File: src/rtl/comb_bist_ctrl_if.sv
// Bus bundle between the BIST sequencer and its host.
// The host side also loops the circuit outputs back in on dut_f.
interface comb_bist_ctrl_if #(
  parameter int unsigned N_IN  = 4,
  parameter int unsigned N_OUT = 5
);
  logic              start;
  logic              abort;
  logic [15:0]       golden_sig;
  logic [N_IN-1:0]   dut_x;
  logic [N_OUT-1:0]  dut_f;
  logic              busy;
  logic              done;
  logic              pass;
  logic              fail;
  logic [15:0]       signature;
  logic [N_IN:0]     vec_count;

  modport master (
    output start, abort, golden_sig, dut_f,
    input  dut_x, busy, done, pass, fail, signature, vec_count
  );

  modport slave (
    input  start, abort, golden_sig, dut_f,
    output dut_x, busy, done, pass, fail, signature, vec_count
  );
endinterface

File: src/rtl/comb_bist_ctrl.sv
// Exhaustive-stimulus BIST sequencer: sweeps every input vector of a small
// combinational circuit, folds the responses into a 16-bit MISR, checks it.
module comb_bist_ctrl #(
  parameter int unsigned N_IN       = 4,
  parameter int unsigned N_OUT      = 5,
  parameter int unsigned SETTLE_CYC = 1,
  parameter logic [15:0] SIG_SEED   = 16'hFFFF,
  parameter logic [15:0] SIG_POLY   = 16'h1021
) (
  input  logic             clk,
  input  logic             rst_n,
  comb_bist_ctrl_if.slave  bus
);

  localparam int unsigned CNT_W = (SETTLE_CYC > 1) ? $clog2(SETTLE_CYC) : 1;
  localparam int unsigned VC_W  = N_IN + 1;
  localparam logic [CNT_W-1:0] CNT_LOAD = CNT_W'(SETTLE_CYC - 1);
  localparam logic [N_IN-1:0]  X_ONE    = N_IN'(1);
  localparam logic [VC_W-1:0]  VC_ONE   = VC_W'(1);

  typedef enum logic [1:0] {IDLE, SETTLE, CAPTURE} state_t;

  state_t            state_q, state_d;
  logic [CNT_W-1:0]  cnt_q;
  logic [N_IN-1:0]   x_q;
  logic [15:0]       sig_q;
  logic [VC_W-1:0]   vc_q;
  logic              done_q, pass_q, fail_q;
  logic [15:0]       f_ext;
  logic [15:0]       sig_next;
  logic              last_vec;

  always_comb begin
    f_ext = '0;
    f_ext[N_OUT-1:0] = bus.dut_f;
  end

  assign sig_next = {sig_q[14:0], 1'b0} ^ (sig_q[15] ? SIG_POLY : 16'h0000) ^ f_ext;
  assign last_vec = (x_q == '1);

  always_ff @(posedge clk or negedge rst_n) begin
    if (!rst_n) state_q <= IDLE;
    else        state_q <= state_d;
  end

  always_comb begin
    state_d = state_q;
    if (bus.abort) begin
      state_d = IDLE;
    end else begin
      unique case (state_q)
        IDLE:    if (bus.start) state_d = SETTLE;
        SETTLE:  if (cnt_q == '0) state_d = CAPTURE;
        CAPTURE: state_d = last_vec ? IDLE : SETTLE;
        default: state_d = IDLE;
      endcase
    end
  end

  // Abort leaves signature and vec_count untouched so a cancelled sweep can be inspected.
  always_ff @(posedge clk or negedge rst_n) begin
    if (!rst_n) begin
      cnt_q  <= '0;
      x_q    <= '0;
      sig_q  <= '0;
      vc_q   <= '0;
      done_q <= 1'b0;
      pass_q <= 1'b0;
      fail_q <= 1'b0;
    end else begin
      done_q <= 1'b0;
      if (bus.abort) begin
        x_q    <= '0;
        pass_q <= 1'b0;
        fail_q <= 1'b0;
      end else begin
        unique case (state_q)
          IDLE: begin
            if (bus.start) begin
              x_q    <= '0;
              sig_q  <= SIG_SEED;
              vc_q   <= '0;
              pass_q <= 1'b0;
              fail_q <= 1'b0;
              cnt_q  <= CNT_LOAD;
            end
          end
          SETTLE: begin
            if (cnt_q != '0) cnt_q <= cnt_q - CNT_W'(1);
          end
          CAPTURE: begin
            sig_q <= sig_next;
            vc_q  <= vc_q + VC_ONE;
            if (!last_vec) begin
              x_q   <= x_q + X_ONE;
              cnt_q <= CNT_LOAD;
            end else begin
              done_q <= 1'b1;
              pass_q <= (sig_next == bus.golden_sig);
              fail_q <= (sig_next != bus.golden_sig);
            end
          end
          default: ;
        endcase
      end
    end
  end

  always_comb begin
    bus.busy      = (state_q != IDLE);
    bus.dut_x     = x_q;
    bus.done      = done_q;
    bus.pass      = pass_q;
    bus.fail      = fail_q;
    bus.signature = sig_q;
    bus.vec_count = vc_q;
  end

endmodule

File: src/flat_wrapper.sv
// flat-port wrapper written by rule: the top's interface ports become plain ports
module comb_bist_ctrl_flat 
#(
  parameter int unsigned N_IN       = 4,
  parameter int unsigned N_OUT      = 5,
  parameter int unsigned SETTLE_CYC = 1,
  parameter logic [15:0] SIG_SEED   = 16'hFFFF,
  parameter logic [15:0] SIG_POLY   = 16'h1021
)
  (clk, rst_n, bus_start, bus_abort, bus_golden_sig, bus_dut_f, bus_dut_x, bus_busy, bus_done, bus_pass, bus_fail, bus_signature, bus_vec_count);
  comb_bist_ctrl_if #(.N_IN(N_IN), .N_OUT(N_OUT)) bus_i ();
  input  logic clk;
  input  logic rst_n;
  input wire logic [$bits(bus_i.start)-1:0] bus_start;
  input wire logic [$bits(bus_i.abort)-1:0] bus_abort;
  input wire logic [$bits(bus_i.golden_sig)-1:0] bus_golden_sig;
  input wire logic [$bits(bus_i.dut_f)-1:0] bus_dut_f;
  output wire logic [$bits(bus_i.dut_x)-1:0] bus_dut_x;
  output wire logic [$bits(bus_i.busy)-1:0] bus_busy;
  output wire logic [$bits(bus_i.done)-1:0] bus_done;
  output wire logic [$bits(bus_i.pass)-1:0] bus_pass;
  output wire logic [$bits(bus_i.fail)-1:0] bus_fail;
  output wire logic [$bits(bus_i.signature)-1:0] bus_signature;
  output wire logic [$bits(bus_i.vec_count)-1:0] bus_vec_count;
  assign bus_i.start = bus_start;
  assign bus_i.abort = bus_abort;
  assign bus_i.golden_sig = bus_golden_sig;
  assign bus_i.dut_f = bus_dut_f;
  assign bus_dut_x = bus_i.dut_x;
  assign bus_busy = bus_i.busy;
  assign bus_done = bus_i.done;
  assign bus_pass = bus_i.pass;
  assign bus_fail = bus_i.fail;
  assign bus_signature = bus_i.signature;
  assign bus_vec_count = bus_i.vec_count;
  comb_bist_ctrl #(.N_IN(N_IN), .N_OUT(N_OUT), .SETTLE_CYC(SETTLE_CYC), .SIG_SEED(SIG_SEED), .SIG_POLY(SIG_POLY)) u_core (.clk(clk), .rst_n(rst_n), .bus(bus_i));
endmodule
File: config.mk
export PLATFORM = asap7
export DESIGN_NAME = comb_bist_ctrl_flat
export DESIGN_NICKNAME = d
export VERILOG_FILES = /design/src/rtl/comb_bist_ctrl_if.sv /design/src/rtl/comb_bist_ctrl.sv /design/src/flat_wrapper.sv
export SDC_FILE = /design/constraint.sdc
export NUM_CORES = 1
export LEC_CHECK = 0
export BUFFER_PORTS_ARGS = -buffer_cell BUFx2_ASAP7_75t_R
export CAP_MARGIN = 20
export CORE_MARGIN = 3
export CORE_UTILIZATION = 45
export CORNER = BC
export CTS_CLUSTER_SIZE = 8
export DETAILED_ROUTE_END_ITERATION = 8
export PLACE_DENSITY = 0.71
export REMOVE_ABC_BUFFERS = 1
export SYNTH_ARGS = -nofsm -noshare
export SYNTH_HDL_FRONTEND = slang
export SYNTH_SLANG_ARGS = --single-unit
File: constraint.sdc
# times in ps, capacitances in fF
create_clock -name clk -period 360 [get_ports clk]
set_input_delay 72 -clock clk [delete_from_list [all_inputs] [get_ports clk]]
set_output_delay 72 -clock clk [all_outputs]
set_load 1 [all_outputs]
==> reports/metrics.cfg, run 1 <==
[synthesis]
yosysWarnings = 1
synth-seq-area-share_pct = 45.3
ys_ff_latch = 30
synth.distinct_cells = 31
syn-instance-count = 164
synth.avg_cell_area_um2 = 0.153
syn_area_um2 = 25.1

[power_and_ir_drop]
power_frac_clock_pct = 25.3
leakage_nw = 17.9
power_density_mw_per_mm2 = 8750
p_switching_mw = 0.0912
switching_share_pct = 33.0
p_seq_share_pct = 44.7
p_int_mw = 0.185
ir_drop_mv = 1.66
pwr-share-comb_pct = 30.0

[route]
drc = 0
wl_per_cell_um = 1.95
dr_total_vias = 1740
finalWirelength_um = 580
ant_nets = 0
vias_per_cell = 5.84
drtIter0Drc = 62
first_pass_iters = 4

[clock_tree]
cts_tree = built
cts_sinks = 30
hold_buffers = 0
cts_resized = 0
clock_path_buffers = 2
cts-root-buf = BUFx2
clock_latency_ps = 36
cts_buffers = 5
clk_pin_slew_worst_paths_ps = 20
h-tree-depth = 2
post-cts-setup-buffer-count = 0

[final_layout]
regArea_um2 = 11.4
layout-drive-gt1-share_pct = 39.0
num_antenna_cells = 0
area_growth_syn_to_layout_pct = 25.9
finalNetCount = 272
multi_input_area_um2 = 11.6
layout_commonest_cell = BUFx2
fillers = 326
mostFrequentLayoutCells = BUFx2 (58), INVx1 (30), DFFASRHQNx1 (30), TIEHIx1 (30)

[setup_path]
crit_buf_inv = 1
worstSetupPathType = reg2reg
crit_path_start_kind = flop
endpoint_kind = flop
critical_path.cell_chain = INVx2 -> OA21x2 -> NAND2x1 -> AO21x1 -> AO32x1
critPathSlowestCell = DFFASRHQNx1
crit_required_ps = 385
arrival_ps = 241
worstPathMaxFanout = 12
crit_family = flip-flops
slowest_delay_ps = 71

[sta]
post-route-period-util_pct = 60.0
final.setup.worst_slack_ps = 144
worst_pin_slew_ps = 107
clock.fmax_mhz = 4630
slew_violations = 0
hold_viol = 0
period_needed_ps = 216
fin_skew_ps = 3.05
finalSetupViolCount = 0
relSlewSlack_pct = 66.5
tns_ps = 0
rsz0062_at_grt = no

[run_status]
status = finished, final reports clean

[global_route]
grt_max_degree = 31
grt_usage_pct = 3.92
overflow = 0
first_global_vias = 1704
grt_pass1_wl_um = 890

[floorplanning]
io_pins = 54
die-area_um2 = 181
die_x_um = 13.5
start_util_pct = 48.4
fp-row-count = 26
die_height_um = 13.5
core_area_um2 = 51.9

[place]
place_congestion = 0.528
preCtsSetupSlack_ps = 140
dp_hpwl_um = 489
port_buffers = 53

[worst_hold_path]
min_path_type = reg2reg

[run]
maxCapViolations = 0

[layer usage]
layer,vias to the layer above,global-route usage [%],routed length [µm]
M7,-,0,0
M5,0,2.04,50
M3,131,7.00,246
M2,913,6.93,180
M4,34,3.47,102
M6,0,0,0
M1,662,-,-
[cells in the mapped netlist]
library cell  count  share of area, %
AND2x2            1              0.35
AND3x1            5               1.7
AND3x2            1              0.41
AND4x1            4               1.6
AO21x1            5               1.7
AO21x2            1              0.41
AO32x1            1              0.46
AOI21x1           1              0.46
AOI22x1          10               5.8
BUFx2             1              0.29
BUFx3             2              0.70
BUFx6f            3               1.7
DFFASRHQNx1      30                45
INVx1            30               5.2
INVx2             1              0.23
INVx4             1              0.35
NAND2x1           7               2.4
NOR2x1            5               1.7
OA21x2           10               4.1
OA22x2            4               2.3
OAI21x1           4               1.9
OAI22x1           1              0.58
OR2x2             1              0.35
OR2x6             1              0.70
OR3x1             3               1.0
OR4x1             7               2.8
TIEHIx1           1              0.17
XNOR2x1           2               1.4
XNOR2x2           7               4.5
XOR2x1            5               3.5
XOR2x2            9               5.7
[power groups by stage]
| stage | combinational [mW] | clock (mW) | sequential (mW) |
|---|---|---|---|
| floorplan | 0.0587 | 0 | 0.125 |
| global placement | 0.0833 | 0 | 0.127 |
| detailed placement | 0.0838 | 0 | 0.127 |
| CTS | 0.0841 | 0.0716 | 0.124 |
| global route | 0.0880 | 0.0744 | 0.125 |
| finish | 0.0831 | 0.0699 | 0.124 |
[final timing paths]
check                                           startpoint                              endpoint  slack [ps]  cells past startpoint
setup / recovery             u_core.state_q[1]$_DFFE_PN0P_   u_core.bus.vec_count[3]$_DFFE_PN0P_         144                      5
hold / removal             u_core.bus.dut_x[2]$_DFFE_PN0P_       u_core.bus.dut_x[2]$_DFFE_PN0P_          44                      1
setup reg to reg             u_core.state_q[1]$_DFFE_PN0P_   u_core.bus.vec_count[3]$_DFFE_PN0P_         144                      5
hold reg to reg            u_core.bus.dut_x[2]$_DFFE_PN0P_       u_core.bus.dut_x[2]$_DFFE_PN0P_          44                      1
max in group asynchronous                            rst_n   u_core.bus.vec_count[0]$_DFFE_PN0P_         290                      1
min in group asynchronous                            rst_n  u_core.bus.signature[10]$_DFFE_PN0P_          50                      1
[state kept, by name (all words and copies together) (netlist names)]
register and count:
u_core.bus.done 1, u_core.bus.fail 1, u_core.state_q 2, u_core.bus.dut_x 4, u_core.bus.signature 16, u_core.bus.pass 1
u_core.bus.vec_count 5
[cell families after synthesis]
family                 count (synthesis)  share of synthesized area [%]
buffers and inverters                 38                           8.53
AO/OA/AOI/OAI                         37                           17.7
AND/OR/NAND/NOR                       35                           13.2
flip-flops                            30                           45.3
XOR/XNOR                              23                           15.1
other                                  1                          0.174
[layout make-up]
| class | count | share of cell area, % |
|---|---|---|
| Clock buffer | 6 | 1.71 |
| Inverter | 32 | 4.61 |
| Multi-Input combinational cell | 95 | 36.6 |
| Sequential cell | 30 | 36.0 |
| Tap cell | 52 | 4.79 |
| Tie cell | 30 | 4.15 |
| Timing Repair Buffer | 53 | 12.2 |
[metrics by stage]
stage / area (µm²) / hold WS (ps) / instances / power [mW] / util (%)
6_report: 31.6 / 43.8 / 298 / 0.277 / 60.9
5_1_grt: 31.6 / 46.1 / 298 / 0.287 / 60.9
4_1_cts: 31.6 / 43.9 / 298 / 0.279 / 60.9
3_5_place_dp: 31.1 / 43.8 / 292 / 0.210 / 59.9
3_3_place_gp: 31.1 / 43.9 / 292 / 0.210 / 59.9
2_1_floorplan: 25.7 / 41.1 / 187 / 0.184 / -
No activity file was read; power rests on OpenSTA's default activity.
==> run 2: changes to the inputs <==
==> constraint.sdc (replaced) <==
# times in ps, capacitances in fF
create_clock -name clk -period 211 [get_ports clk]
set_input_delay 42.2 -clock clk [delete_from_list [all_inputs] [get_ports clk]]
set_output_delay 42.2 -clock clk [all_outputs]
set_load 1 [all_outputs]
==> reports/metrics.cfg, run 2 (same netlist as run 1, synthesis figures left out) <==
[run_status]
status = finished, final reports clean

[sta]
worst_pin_slew_ps = 100
slew_violations = 0
clock.fmax_mhz = 5220
rsz0062_at_grt = no
tns_ps = 0
period_needed_ps = 191
fin_skew_ps = 3.34
relSlewSlack_pct = 68.7
final.setup.worst_slack_ps = 19.5
finalSetupViolCount = 0
hold_viol = 0
post-route-period-util_pct = 90.7

[clock_tree]
cts_buffers = 5
clk_pin_slew_worst_paths_ps = 24
clock_path_buffers = 2
cts-root-buf = BUFx2
cts_tree = built
hold_buffers = 0
clock_latency_ps = 38
post-cts-setup-buffer-count = 0
h-tree-depth = 2
cts_sinks = 30
cts_resized = 0

[power_and_ir_drop]
leakage_nw = 18.9
power_density_mw_per_mm2 = 16100
ir_drop_mv = 4.09

[place]
preCtsSetupSlack_ps = 30.3
place_congestion = 0.534
dp_hpwl_um = 499
placed_cells = 298
port_buffers = 53

[final_layout]
regArea_um2 = 11.4
multi_input_area_um2 = 11.6
layout_commonest_cell = BUFx2
area_growth_syn_to_layout_pct = 29.3
layout-drive-gt1-share_pct = 40.9
fillers = 302
largest_reg_flops = 16
num_antenna_cells = 0
mostFrequentLayoutCells = BUFx2 (58), INVx1 (30), DFFASRHQNx1 (30), TIEHIx1 (30)
layoutNonFillerInstCount = 306
finalNetCount = 278

[run]
maxCapViolations = 0

[global_route]
use_m2_pct = 7.65
busiest_layer = M2
grt_max_degree = 31
first_global_vias = 1723
grt_pass1_wl_um = 921
use_m4_pct = 3.56
overflow = 0
gr-usage-m3_pct = 6.95
grt_usage_pct = 4.04

[route]
finalWirelength_um = 594
dr_total_vias = 1775
first_pass_iters = 3
drc = 0
drtIter0Drc = 96
vias_per_cell = 5.80
ant_nets = 0
wl_per_cell_um = 1.94

[floorplanning]
core_area_um2 = 51.9
start_util_pct = 48.4
die-area_um2 = 181
die_height_um = 13.5
io_pins = 54
die_x_um = 13.5
fp-row-count = 26

[setup_path]
reg2reg_slack_ps = 29
worstPathMaxFanout = 8
crit_required_ps = 169
arrival_ps = 149
timing.rr.start = u_core.state_q[0]$_DFFE_PN0P_
worstSetupPathType = reg2out
setup.worst_path.start = u_core.state_q[1]$_DFFE_PN0P_
endpoint_kind = primary output
crit_path_start_kind = flop

[worst_hold_path]
min_path_type = in2async

==> run 2: cell count changes in the layout (fill, tap and decap cells not counted), sizes merged <==
cell | before | now
BUF | 59 | 66
INV | 32 | 33
==> run 2: power breakdown <==
part / switching, mW / internal [mW]
combinational: 0.0657 / 0.0790
clock: 0.0800 / 0.0879
sequential: 0.0250 / 0.185
total: 0.171 / 0.352
==> run 2: layer usage <==
layer / part of all wire [%] / wire, µm
M5: 7.6 / 45
M3: 42 / 249
M4: 18 / 106
M2: 32 / 192
M7: 0 / 0
M6: 0 / 0
==> run 2: stage by stage <==
step / area [µm²] / util [%] / hold WS [ps] / total power [mW]
after floorplan: 25.7 / - / 25.3 / 0.313
after global placement: 31.6 / 60.9 / 43.8 / 0.360
after detailed placement: 31.6 / 60.9 / 43.9 / 0.362
after CTS: 32.5 / 62.5 / 18.0 / 0.526
after global routing: 32.5 / 62.5 / 15.8 / 0.541
final: 32.5 / 62.5 / 17.0 / 0.523
==> run 2: critical path, cell delays in order, from the launching register on <==
cell and delay (ps):
DFFASRHQNx1 63, BUFx3 25, NAND2x1 8, BUFx2 16
==> run 2: cell type report <==
cell class / count / area share (%)
timing repair buffer: 59 / 13.5
inverter: 32 / 4.49
tie: 30 / 4.04
multi-input combinational: 95 / 35.6
sequential: 30 / 35.0
clock inverter: 1 / 0.269
tap: 52 / 4.67
clock buffer: 7 / 2.38
==> run 2: worst paths after layout <==
kind	to	depth (start not counted)
hold / removal	u_core.bus.signature[10]$_DFFE_PN0P_	1
min in group clk	u_core.bus.signature[4]$_DFFE_PN0P_	3
setup / recovery	bus_busy	3
hold reg to reg	u_core.bus.dut_x[2]$_DFFE_PN0P_	1
max in group asynchronous	u_core.bus.vec_count[4]$_DFFE_PN0P_	1
setup reg to reg	u_core.bus.dut_x[0]$_DFFE_PN0P_	6
==> run 3: changes to the inputs <==
--- a/config.mk
+++ b/config.mk
@@ -7,12 +7,14 @@
 export LEC_CHECK = 0
 export BUFFER_PORTS_ARGS = -buffer_cell BUFx2_ASAP7_75t_R
 export CAP_MARGIN = 20
+export CELL_PAD_IN_SITES_DETAIL_PLACEMENT = 1
+export CELL_PAD_IN_SITES_GLOBAL_PLACEMENT = 2
 export CORE_MARGIN = 3
-export CORE_UTILIZATION = 45
+export CORE_UTILIZATION = 35
 export CORNER = BC
 export CTS_CLUSTER_SIZE = 8
 export DETAILED_ROUTE_END_ITERATION = 8
-export PLACE_DENSITY = 0.71
+export PLACE_DENSITY_LB_ADDON = 0.1
 export REMOVE_ABC_BUFFERS = 1
 export SYNTH_ARGS = -nofsm -noshare
 export SYNTH_HDL_FRONTEND = slang
==> reports/metrics.cfg, run 3 (same netlist as run 1, synthesis figures left out) <==
[route]
ant_nets = 0
dr_total_vias = 1765
wl_per_cell_um = 1.98
vias_per_cell = 5.62
finalWirelength_um = 621
first_pass_iters = 4
drtIter0Drc = 39
drc = 0

[sta]
clock.fmax_mhz = 5350
fin_skew_ps = 2.88
relSlewSlack_pct = 68.5
hold_viol = 0
tns_ps = 0
post-route-period-util_pct = 88.6
period_needed_ps = 187
rsz0062_at_grt = no
finalSetupViolCount = 0
final.setup.worst_slack_ps = 24.1
slew_violations = 0
worst_pin_slew_ps = 101

[clock_tree]
post-cts-setup-buffer-count = 0
clk_pin_slew_worst_paths_ps = 20
cts-root-buf = BUFx2
cts_buffers = 5
cts_tree = built
hold_buffers = 0
clock_latency_ps = 36
clock_path_buffers = 2
cts_sinks = 30
h-tree-depth = 2
cts_resized = 0

[setup_path]
reg2reg_slack_ps = 25
crit_path_start_kind = flop
crit_required_ps = 169
critPathSlowestCell = DFFASRHQNx1
worstSetupPathType = reg2out
endpoint_kind = primary output
worstPathMaxFanout = 6
slowest_delay_ps = 58
arrival_ps = 145
critical_path.cell_chain = BUFx3 -> NAND2x1 -> BUFx2

[final_layout]
layout_commonest_cell = BUFx2
area_growth_syn_to_layout_pct = 29.1
mostFrequentLayoutCells = BUFx2 (60), INVx1 (30), DFFASRHQNx1 (30), TIEHIx1 (30)
finalNetCount = 279
largest_reg_flops = 16
layout-drive-gt1-share_pct = 40.9
num_antenna_cells = 0

[floorplanning]
fp-row-count = 30
die-area_um2 = 209
start_util_pct = 36.8
core_area_um2 = 68.2
io_pins = 54
die_height_um = 14.5
die_x_um = 14.5

[run_status]
status = finished, final reports clean

[run]
maxCapViolations = 0

[power_and_ir_drop]
p_switching_mw = 0.159
p_seq_share_pct = 45.0
p_int_mw = 0.308
ir_drop_mv = 2.59
power_frac_clock_pct = 24.2
switching_share_pct = 34.0
power_density_mw_per_mm2 = 14400
pwr-share-comb_pct = 30.8
leakage_nw = 18.6

[place]
preCtsSetupSlack_ps = 29.5
dp_hpwl_um = 514
place_congestion = 0.542
port_buffers = 53

[global_route]
overflow = 0
grt_max_degree = 31
first_global_vias = 1741
grt_pass1_wl_um = 945
grt_usage_pct = 3.65

[worst_hold_path]
min_path_type = in2async

==> run 3: cell types whose count changed in the layout (fill, tap and decap cells not counted), sizes merged <==
cell	change
INV	-1
BUF	+1
==> run 3: area by class of cell <==
| class | count | area, µm² |
|---|---|---|
| Tap cell | 60 | 1.75 |
| Multi-Input combinational cell | 95 | 11.6 |
| Clock buffer | 7 | 0.510 |
| Timing Repair Buffer | 60 | 4.48 |
| Fill cell | 489 | 35.8 |
| Inverter | 32 | 1.46 |
| Tie cell | 30 | 1.31 |
| Sequential cell | 30 | 11.4 |
==> run 3: path summary, 6_finish.rpt <==
path                       depth (start not counted)                                 from                                   to
setup / recovery                                   3        u_core.state_q[1]$_DFFE_PN0P_                             bus_busy
min in group clk                                   3                         bus_dut_f[4]  u_core.bus.signature[4]$_DFFE_PN0P_
hold / removal                                     1                                rst_n  u_core.bus.vec_count[3]$_DFFE_PN0P_
hold reg to reg                                    1      u_core.bus.dut_x[2]$_DFFE_PN0P_      u_core.bus.dut_x[2]$_DFFE_PN0P_
setup reg to reg                                   5  u_core.bus.signature[9]$_DFFE_PN0P_          u_core.bus.pass$_DFFE_PN0P_
max in group asynchronous                          1                                rst_n  u_core.bus.signature[4]$_DFFE_PN0P_
==> run 3: power groups by stage <==
| stage | clock (mW) | sequential, mW | combinational [mW] |
|---|---|---|---|
| floorplan | 0 | 0.213 | 0.100 |
| global placement | 0 | 0.216 | 0.145 |
| detailed placement | 0 | 0.216 | 0.146 |
| CTS | 0.116 | 0.211 | 0.146 |
| global route | 0.123 | 0.212 | 0.152 |
| finish | 0.113 | 0.210 | 0.144 |
==> run 3: metal layers <==
layer	track usage, %	routed length [µm]	vias up
M4	2.95	84	37
M6	0	0	0
M1	-	-	678
M7	0	0	-
M3	5.97	250	91
M5	2.22	58	0
M2	7.07	228	959
==> run 3: worst max-delay path: cells and delay by family (launching register included) <==
kind	cells	cell delay, ps
simple gates	1	8
buf+inv	2	41
flops	1	58
==> run 3: stage by stage <==
| stage | std cells | total power, mW | utilization [%] | hold WS [ps] | instance area (µm²) |
|---|---|---|---|---|---|
| after floorplan | 187 | 0.313 | - | 25.3 | 25.7 |
| after global placement | 307 | 0.361 | 46.8 | 43.9 | 31.9 |
| after detailed placement | 307 | 0.362 | 46.8 | 44.1 | 31.9 |
| after CTS | 314 | 0.473 | 47.5 | 20.1 | 32.4 |
| after global routing | 314 | 0.487 | 47.5 | 19.0 | 32.4 |
| final | 314 | 0.467 | 47.5 | 19.2 | 32.4 |
